<file path="src/rtl/uart_rx_capture.sv">
// 8N1 UART receiver feeding a first-word-fall-through byte FIFO, with sticky error flags.
// Optional parity bit between data and stop when UART_RX_PARITY_EN is defined.
module uart_rx_capture #(
  parameter int unsigned CLKS_PER_BIT = 16,
  parameter int unsigned FIFO_DEPTH   = 16,
  parameter int unsigned CNT_W        = $clog2(FIFO_DEPTH) + 1
`ifdef UART_RX_PARITY_EN
  , parameter bit        PARITY_ODD   = 1'b0
`endif
) (
  input  logic             HCLK,
  input  logic             HRESETn,
  input  logic             rx,
  input  logic             rd_en,
  input  logic             err_clr,
  output logic [7:0]       rd_data,
  output logic             empty,
  output logic             full,
  output logic [CNT_W-1:0] count,
  output logic             busy,
  output logic             frame_err,
  output logic             overrun,
  output logic             parity_err
);

  localparam int unsigned CW    = $clog2(CLKS_PER_BIT);
  localparam int unsigned AW    = $clog2(FIFO_DEPTH);
  localparam int unsigned PTR_W = AW + 1;

  localparam logic [CW-1:0] HALF_M1 = CW'(CLKS_PER_BIT / 2 - 1);
  localparam logic [CW-1:0] FULL_M1 = CW'(CLKS_PER_BIT - 1);

  localparam logic [2:0] IDLE      = 3'd0;
  localparam logic [2:0] START     = 3'd1;
  localparam logic [2:0] DATA      = 3'd2;
`ifdef UART_RX_PARITY_EN
  localparam logic [2:0] PARITY    = 3'd3;
`endif
  localparam logic [2:0] STOP      = 3'd4;
  localparam logic [2:0] WAIT_IDLE = 3'd5;

  logic [2:0]       state;
  logic             rx_m, rx_s, rx_p;
  logic [CW-1:0]    cnt;
  logic [2:0]       bit_idx;
  logic [7:0]       shreg;
  logic [PTR_W-1:0] wptr, rptr;
  logic [7:0]       mem [FIFO_DEPTH];

  logic tick_half, tick_full;
  logic push, fe_set, do_pop, do_push, ovr_set;

  assign tick_half = (cnt == HALF_M1);
  assign tick_full = (cnt == FULL_M1);
  assign push      = (state == STOP) && tick_full && rx_s;
  assign fe_set    = (state == STOP) && tick_full && !rx_s;

  assign empty   = (wptr == rptr);
  assign full    = (wptr[AW] != rptr[AW]) && (wptr[AW-1:0] == rptr[AW-1:0]);
  assign count   = CNT_W'(wptr - rptr);
  assign busy    = (state != IDLE);
  assign rd_data = empty ? 8'h00 : mem[rptr[AW-1:0]];

  // A pop frees the slot in the same cycle, so a push into a full FIFO still lands when rd_en is high.
  assign do_pop  = rd_en && !empty;
  assign do_push = push && (!full || do_pop);
  assign ovr_set = push && full && !do_pop;

  always_ff @(posedge HCLK) begin
    if (!HRESETn) begin
      rx_m      <= 1'b1;
      rx_s      <= 1'b1;
      rx_p      <= 1'b1;
      state     <= IDLE;
      cnt       <= '0;
      bit_idx   <= '0;
      shreg     <= '0;
      wptr      <= '0;
      rptr      <= '0;
      frame_err <= 1'b0;
      overrun   <= 1'b0;
    end else begin
      rx_m      <= rx;
      rx_s      <= rx_m;
      rx_p      <= rx_s;
      frame_err <= fe_set  | (frame_err & ~err_clr);
      overrun   <= ovr_set | (overrun & ~err_clr);
      if (do_push) wptr <= wptr + PTR_W'(1);
      if (do_pop)  rptr <= rptr + PTR_W'(1);

      case (state)
        IDLE: begin
          if (rx_p && !rx_s) begin
            state   <= START;
            cnt     <= '0;
            bit_idx <= '0;
          end
        end
        START: begin
          if (tick_half) begin
            cnt   <= '0;
            state <= rx_s ? IDLE : DATA;
          end else begin
            cnt <= cnt + CW'(1);
          end
        end
        DATA: begin
          if (tick_full) begin
            cnt     <= '0;
            shreg   <= {rx_s, shreg[7:1]};
            bit_idx <= bit_idx + 3'd1;
            if (bit_idx == 3'd7) begin
`ifdef UART_RX_PARITY_EN
              state <= PARITY;
`else
              state <= STOP;
`endif
            end
          end else begin
            cnt <= cnt + CW'(1);
          end
        end
`ifdef UART_RX_PARITY_EN
        PARITY: begin
          if (tick_full) begin
            cnt   <= '0;
            state <= STOP;
          end else begin
            cnt <= cnt + CW'(1);
          end
        end
`endif
        STOP: begin
          if (tick_full) begin
            cnt   <= '0;
            state <= rx_s ? IDLE : WAIT_IDLE;
          end else begin
            cnt <= cnt + CW'(1);
          end
        end
        WAIT_IDLE: begin
          if (rx_s) state <= IDLE;
        end
        default: state <= IDLE;
      endcase
    end
  end

  always_ff @(posedge HCLK) begin
    if (do_push) mem[wptr[AW-1:0]] <= shreg;
  end

`ifdef UART_RX_PARITY_EN
  logic par_set;
  assign par_set = (state == PARITY) && tick_full && ((^shreg ^ rx_s) != PARITY_ODD);

  always_ff @(posedge HCLK) begin
    if (!HRESETn) parity_err <= 1'b0;
    else          parity_err <= par_set | (parity_err & ~err_clr);
  end
`else
  assign parity_err = 1'b0;
`endif

endmodule

</file>
<file path="config.mk">
export PLATFORM = asap7
export DESIGN_NAME = uart_rx_capture
export DESIGN_NICKNAME = d
export VERILOG_FILES = /design/src/rtl/uart_rx_capture.sv
export SDC_FILE = /design/constraint.sdc
export NUM_CORES = 1
export LEC_CHECK = 0
export ABC_CLOCK_PERIOD_IN_PS = 520
export BUFFER_PORTS_ARGS = -buffer_cell BUFx2_ASAP7_75t_R
export CAP_MARGIN = 30
export CORE_AREA = 2.5 2.5 16.2 16.4
export CORNER = TC
export DETAILED_ROUTE_END_ITERATION = 6
export DIE_AREA = 0 0 18.7 18.9
export MAX_ROUTING_LAYER = M5
export PLACE_DENSITY = 0.85
export SLEW_MARGIN = 10
export SYNTH_ARGS = -nofsm -noshare
export SYNTH_HDL_FRONTEND = slang
export SYNTH_SLANG_ARGS = --single-unit
</file>
<file path="constraint.sdc">
# times in ps, capacitances in fF
create_clock -name HCLK -period 520 [get_ports HCLK]
set_input_delay 26 -clock HCLK [delete_from_list [all_inputs] [get_ports HCLK]]
set_output_delay 26 -clock HCLK [all_outputs]
set_load 1 [all_outputs]
</file>
==> results of run 1 <==
critical path: stages (launching register included):
cell and delay (ps):
DFFHQNx3 71, INVx1 103, NAND2x1 17, OA211x2 45
OR5x1 52, AND4x1 21, BUFx2 20
sequential cells by signal, summed over array words and instances (netlist names), named ones only:
name	count
bit_idx	3
cnt	4
frame_err	1
mem	128
overrun	1
rptr	5
rx_m	1
rx_p	1
rx_s	1
shreg	8
state	3
wptr	5
how the worst max path moves through the flow:
stage	cells after the start	to	slack [ps]	start
2_1_floorplan	8	mem[15][5]	165	wptr[1]
3_3_place_gp	7	wptr[4]	150	wptr[2]
3_5_place_dp	7	wptr[4]	145	wptr[2]
4_1_cts	6	rd_data[7]	71	register
5_1_grt	6	rd_data[6]	52	register
6_report	6	rd_data[4]	72	register
timing repair:
action,CTS,global route
hold buffers,10,0
endpoints found under the hold margin,8,0
setup endpoints to repair,0,0
metal layers:
metal	up-vias	part of all wire [%]	track usage [%]
M4	31	9.4	2.44
M1	3091	-	-
M6	0	0	-
M7	-	0	-
M2	4346	40	17.8
M3	410	50	15.5
M5	0	1.0	1.40
power by group through the flow:
stage	registers (mW)	clock network (mW)	logic (mW)
after floorplan	0.397	0	0.0404
after global placement	0.401	0	0.0401
after detailed placement	0.401	0	0.0405
after CTS	0.389	0.442	0.0419
after global routing	0.388	0.454	0.0441
final	0.388	0.442	0.0421
through the flow:
stage / worst slack, ps / instances / power [mW]
after CTS: 71.1 / 1024 / 0.873
after detailed placement: 145 / 982 / 0.441
after global placement: 150 / 982 / 0.441
final: 71.7 / 1024 / 0.873
after global routing: 51.9 / 1024 / 0.885
after floorplan: 165 / 922 / 0.437
placed cells by master (no fill, tap or decap):
cell type  instances
TIELOx1            1
AND2x2            20
BUFx2             34
NOR3x1             4
INVx2              3
INVx1             89
NAND2x1          189
AND4x1            14
OR4x1             18
BUFx6f             1
OA21x2           142
BUFx3              3
AND3x1            18
OA22x2             1
AO211x2           12
INVx3              3
BUFx10            18
FAx1               2
OA31x2             1
AND5x1             1
MAJx2              3
OR5x1             13
AO21x1            13
XOR2x2             4
BUFx4              1
OR3x1             30
OAI21x1            5
NOR2x1            14
XOR2x1             1
DFFHQNx3           1
XNOR2x2            7
OAI22x1            1
AOI211x1           9
BUFx4f             1
OR2x2              6
INVx5              1
DFFHQNx1         164
BUFx24             7
AOI21x1            5
OA211x2           64
cell type report:
class	count	area [µm²]	share of cell area, %
Clock buffer	29	7.10	5.59
Clock inverter	3	0.248	0.195
Inverter	93	4.14	3.26
Multi-Input combinational cell	597	61.7	48.6
Sequential cell	165	48.1	37.9
Tap cell	100	2.92	2.30
Tie cell	1	0.0437	0.0344
Timing Repair Buffer	36	2.74	2.16
kinds of logic after synthesis:
group                      after synthesis  share of synthesized area [%]
and+or+nand+nor                        327                           25.0
AOI/OAI and AO/OA                      253                           24.5
DFF                                    165                           40.4
buffers and inverters                  159                           7.83
xor gates and xnor gates                12                           1.63
adders and majority gates                5                          0.673
other                                    1                         0.0367
==> impl_results.md, run 1 <==
- Status: finished, final reports clean
- Most frequent cells after synthesis: NAND2x1 (189), DFFHQNx1 (165), OA21x2 (142)
- Reg2Reg Depth: 7
- R2R setup slack: 142 ps
- # diodes: 0
- Maximum clock frequency: 2.23 GHz
- Placed Area: 119 µm²
- Worst-skew pair later-pin latency: 87 ps
- Unique masters post-synth: 35
- CTS Buffer Depth: 2
- Worst Hold Depth: 4
- Clock power share: 50.7%
- Syn Nets: 929
- Die area: 353 µm²
- H-tree depth: 4
- Yosys top cell by area: DFFHQNx1
- Final Hold Fails: 0
- Wire per inst: 2.19 µm
- Synth Flop Type: DFFHQNx1
- CTS Sinks: 165
- # IOs: 24
- Grt total ovfl: 0
- DPL Wire Length: 1450 µm
- Core Util, Final: 68.9%
- Number of global-route vias before repair: 7,028
- Yosys reg bits: 165
- M3 routed WL: 1120 µm
- Max FO, Critical Path: 25
- Post-Syn Instances: 922
- Pin count of the biggest net entering global routing: 104
- Port bufs: 22
- CTS tree: done
- Vias per cell: 7.69
- Hold Path End: rptr[0]
- WS Path Type: reg2out
- DRT Pass-1 Iters: 4
- Routed length on M2: 887 µm
- Switching share of power: 20.4%
- WL M4: 211 µm
- Skew final: 5.96 ps
- Design Area, Final: 127 µm²
- Antenna-violating nets left: 0
- Final Critical Period: 448 ps
- Worst EP required: 494 ps
- FFs w/ async S/R, synth: 0%
- Rows: 50
- CP Capture Type: primary output
- Switching power: 0.178 mW
- Layout Nets: 918
- Total wire length: 2240 µm
- DR iter-0 viols: 193
- Syn. warnings: 1
- Die width: 18.7 µm
- Num CTS Buffers: 17
- Max-Cap Viols: 0
- Leakage power: 133 nW
- Min-delay src: rd_en
- Synthesized area: 119 µm²
- Post-CTS Setup Bufs: 0
- RSZ-0062 raised after global routing: false
- Crit share post-route: 86.2%
- Worst r2r src: wptr[1]
- Critical path data arrival time: 422 ps
- Layout area overhead: 6.58%
- Die Y: 18.9 µm
- Final Max Slew Viols: 0
- Sequential share of power: 44.5%
- Cts repair resizes: 0
- Fin Hold WS: 4.45 ps
- Top-count cell post-synth: NAND2x1
- Fillers: 908
- DRC Markers: 0
- Routability cong.: 0.617
- Core area: 184 µm²
- Type of the most critical hold path: in2reg
- Worst Setup Start Kind: register
- Share of layout cells above drive strength 1: 36.0%
- CTS root buffer: BUFx4
- GRT Total Usage: 9.99%
- # setup viols final: 0
- Slew margin rel.: 30.8%
- Synth top area share: 40.4%
- Pwr/cell area: 6870 nW/µm²
- Register area share after synthesis: 40.4%
- Clock transition at the registers of the reported paths: 17 ps
- Syn_area_per_cell: 0.129 µm²
- Maximum VDD drop: 2.77 mV
- Worst-margin pin slew: 222 ps
- Initial Utilization: 64.6%
- Combinational share of power: 4.8%
- Pint: 0.694 mW
- Setup_tns: 0 ps
- Top post-synthesis cells by area: DFFHQNx1 (40%), NAND2x1 (14%), OA21x2 (12%), OA211x2 (6.3%), INVx1 (3.3%)
- R2R Path End: wptr[4]
- Via Count: 7,878
- First-pass GRT wire length: 3540 µm
(Power assumes the default switching activity.)
==> inputs of run 2 (changes only) <==
--- a/config.mk
+++ b/config.mk
@@ -8,12 +8,12 @@
 export ABC_CLOCK_PERIOD_IN_PS = 520
 export BUFFER_PORTS_ARGS = -buffer_cell BUFx2_ASAP7_75t_R
 export CAP_MARGIN = 30
-export CORE_AREA = 2.5 2.5 16.2 16.4
+export CORE_AREA = 2.5 2.5 16.5 16.7
 export CORNER = TC
 export DETAILED_ROUTE_END_ITERATION = 6
-export DIE_AREA = 0 0 18.7 18.9
+export DIE_AREA = 0 0 19 19.2
 export MAX_ROUTING_LAYER = M5
-export PLACE_DENSITY = 0.85
+export PLACE_DENSITY = 0.82
 export SLEW_MARGIN = 10
 export SYNTH_ARGS = -nofsm -noshare
 export SYNTH_HDL_FRONTEND = slang
==> run 2 against run 1 <==
  * Clock power shrank 24%
  * Final area shrank 1.4%
  * Sequential power is essentially flat
  * Utilization shrank 3.6 points
  * Critical path depth grew 1
  * Routed wire length is essentially flat
  * Via count shrank 2.1%
  * Fmax grew 0.79%
  * Final cell count grew 0.39%
  * First-iteration DRC count shrank 11%
  * Largest cell class unchanged
==> impl_results.md, run 2 (same netlist as run 1, synthesis figures left out) <==
- Status: finished, final reports clean (unchanged)
- Initial Utilization: 62.1% (was 64.6%)
- Worst Setup Start Kind: register (unchanged)
- Total wire length: 2240 µm (about the same)
- R2R setup slack: 149 ps (was 142 ps)
- Most common cell after layout, fill and taps aside: NAND2x1 (unchanged)
- Share of layout cells above drive strength 1: 36.2% (was 36.0%)
- Most frequent cells in the layout: NAND2x1 (189), DFFHQNx1 (164), OA21x2 (142), INVx1 (89), OA211x2 (64) (unchanged)
- Total chip power: 0.768 mW (was 0.873 mW)
- Worst EP required: 494 ps (about the same)
- Vias per cell: 7.51 (was 7.69)
- DRT Pass-1 Iters: 4 (unchanged)
- DPL Wire Length: 1480 µm (was 1450 µm)
- Final Max Slew Viols: 0 (unchanged)
- Num CTS Buffers: 17 (unchanged)
- CP Capture Type: primary output (unchanged)
- Routability cong.: 0.609 (was 0.617)
- Maximum VDD drop: 2.32 mV (was 2.77 mV)
- Final Critical Period: 445 ps (was 448 ps)
- Antenna-violating nets left: 0 (unchanged)
- Design Area, Final: 125 µm² (was 127 µm²)
- Skew final: 6.56 ps (was 5.96 ps)
- Max FO, Critical Path: 54 (was 25)
- Grt total ovfl: 0 (unchanged)
- Core area: 192 µm² (was 184 µm²)
- Rows: 51 (was 50)
- Layout area overhead: 5.07% (was 6.58%)
- CTS tree: done (unchanged)
- Port bufs: 22 (unchanged)
- Die width: 19 µm (was 18.7 µm)
- # setup viols final: 0 (unchanged)
- Die area: 365 µm² (was 353 µm²)
- Max-Cap Viols: 0 (unchanged)
- H-tree depth: 4 (unchanged)
- # IOs: 24 (unchanged)
- Via Count: 7,716 (was 7,878)
- Fillers: 953 (was 908)
- Die Y: 19.2 µm (was 18.9 µm)
- Pwr/cell area: 6130 nW/µm² (was 6870 nW/µm²)
- First-pass GRT wire length: 3510 µm (was 3540 µm)
- DRC Markers: 0 (unchanged)
- Wire per inst: 2.18 µm (was 2.19 µm)
- CTS root buffer: BUFx4 (unchanged)
- Type of the most critical hold path: in2reg (unchanged)
- Fin Hold WS: 5.12 ps (was 4.45 ps)
- WL M4: 219 µm (was 211 µm)
- Number of global-route vias before repair: 6,908 (was 7,028)
- CP Capture Point: rd_data[6] (was rd_data[4])
- Routed length on M2: 893 µm (was 887 µm)
- Crit share post-route: 85.5% (was 86.2%)
- Max reg flops: 128 (unchanged)
- Reg2Reg Depth: 7 (unchanged)
- GRT Total Usage: 9.64% (was 9.99%)
- Worst-skew pair later-pin latency: 86 ps (was 87 ps)
- WS Path Type: reg2out (unchanged)
- Critical path data arrival time: 419 ps (was 422 ps)
- Pin count of the biggest net entering global routing: 55 (was 104)
- CTS Sinks: 165 (unchanged)
- # diodes: 0 (unchanged)
- Final Hold Fails: 0 (unchanged)
- CTS Buffer Depth: 2 (unchanged)
- R2R Path End: mem[15][7] (was wptr[4])
- M3 routed WL: 1090 µm (was 1120 µm)
- RSZ-0062 raised after global routing: false (unchanged)
- Leakage power: 130 nW (was 133 nW)
- Cts repair resizes: 0 (unchanged)
- Clock transition at the registers of the reported paths: 16 ps (was 17 ps)
- Worst r2r src: wptr[1] (unchanged)
- Layout Nets: 920 (was 918)
- DR iter-0 viols: 172 (was 193)
- Maximum clock frequency: 2.25 GHz (was 2.23 GHz)
- Setup_tns: 0 ps (unchanged)
- Worst-margin pin slew: 168 ps (was 222 ps)
- Slew margin rel.: 47.4% (was 30.8%)
- Placed Area: 119 µm² (about the same)
==> run 2: changes by cell type in the layout (fill, tap and decap cells not counted) <==
cell    before  now
INVx3        3    6
INVx5        1    4
BUFx24       7    2
BUFx10      18   16
BUFx3        3    7
BUFx6f       1    0
==> run 2: timing repair <==
action                                  CTS  global route
setup buffers                             0             0
hold endpoints to repair                  8             2
endpoints found under the setup margin    0             0
hold buffers                              8             1
==> run 2: how the worst min path moves through the flow <==
stage,cells after the start,to,start,slack [ps]
floorplan,2,rx_m,rx,27
CTS,5,overrun,err_clr,0.1
detailed placement,1,rx_s,rx_m,47
global route,4,register,rd_en,2
global placement,3,rx_m,rx,45
finish,4,register,rd_en,5
==> run 2: cell type report <==
class                   count  area [µm²]  area share [%]
tie cells                   1      0.0437          0.0349
clock inverters             9       0.773           0.617
flip-flops and latches    165        48.1            38.5
clock buffers              23        4.58            3.66
inverters                  93        4.14            3.31
repair buffers             38        2.87            2.29
well taps                 102        2.97            2.38
multi-input cells         597        61.7            49.3
==> run 2: worst max-delay path, stage by stage, from the launching register on <==
cell,delay (ps)
DFFHQNx3,69
BUFx3,76
NOR2x1,26
AO21x1,29
AND3x1,19
OR5x1,48
AND4x1,22
BUFx2,21
==> run 2: routing by layer <==
metal | track usage [%] | part of all wire [%]
M7 | - | 0
M6 | - | 0
M5 | 1.44 | 1.3
M4 | 2.56 | 9.8
M3 | 14.9 | 49
M2 | 16.9 | 40
==> run 2: stage by stage <==
stage | cells | setup WS [ps] | util (%)
final | 1028 | 75.2 | 65.3
after detailed placement | 987 | 150 | 62.1
after global routing | 1028 | 59.7 | 65.3
after CTS | 1027 | 81.6 | 65.2
after floorplan | 922 | 165 | -
after global placement | 987 | 157 | 62.1
==> run 2: power by group <==
group / switching (mW) / leakage, nW / total (mW) / internal, mW
Combinational: 0.0228 / 86.0 / 0.0415 / 0.0186
Clock: 0.148 / 7.70 / 0.338 / 0.190
Sequential: 0.00648 / 36.1 / 0.388 / 0.382
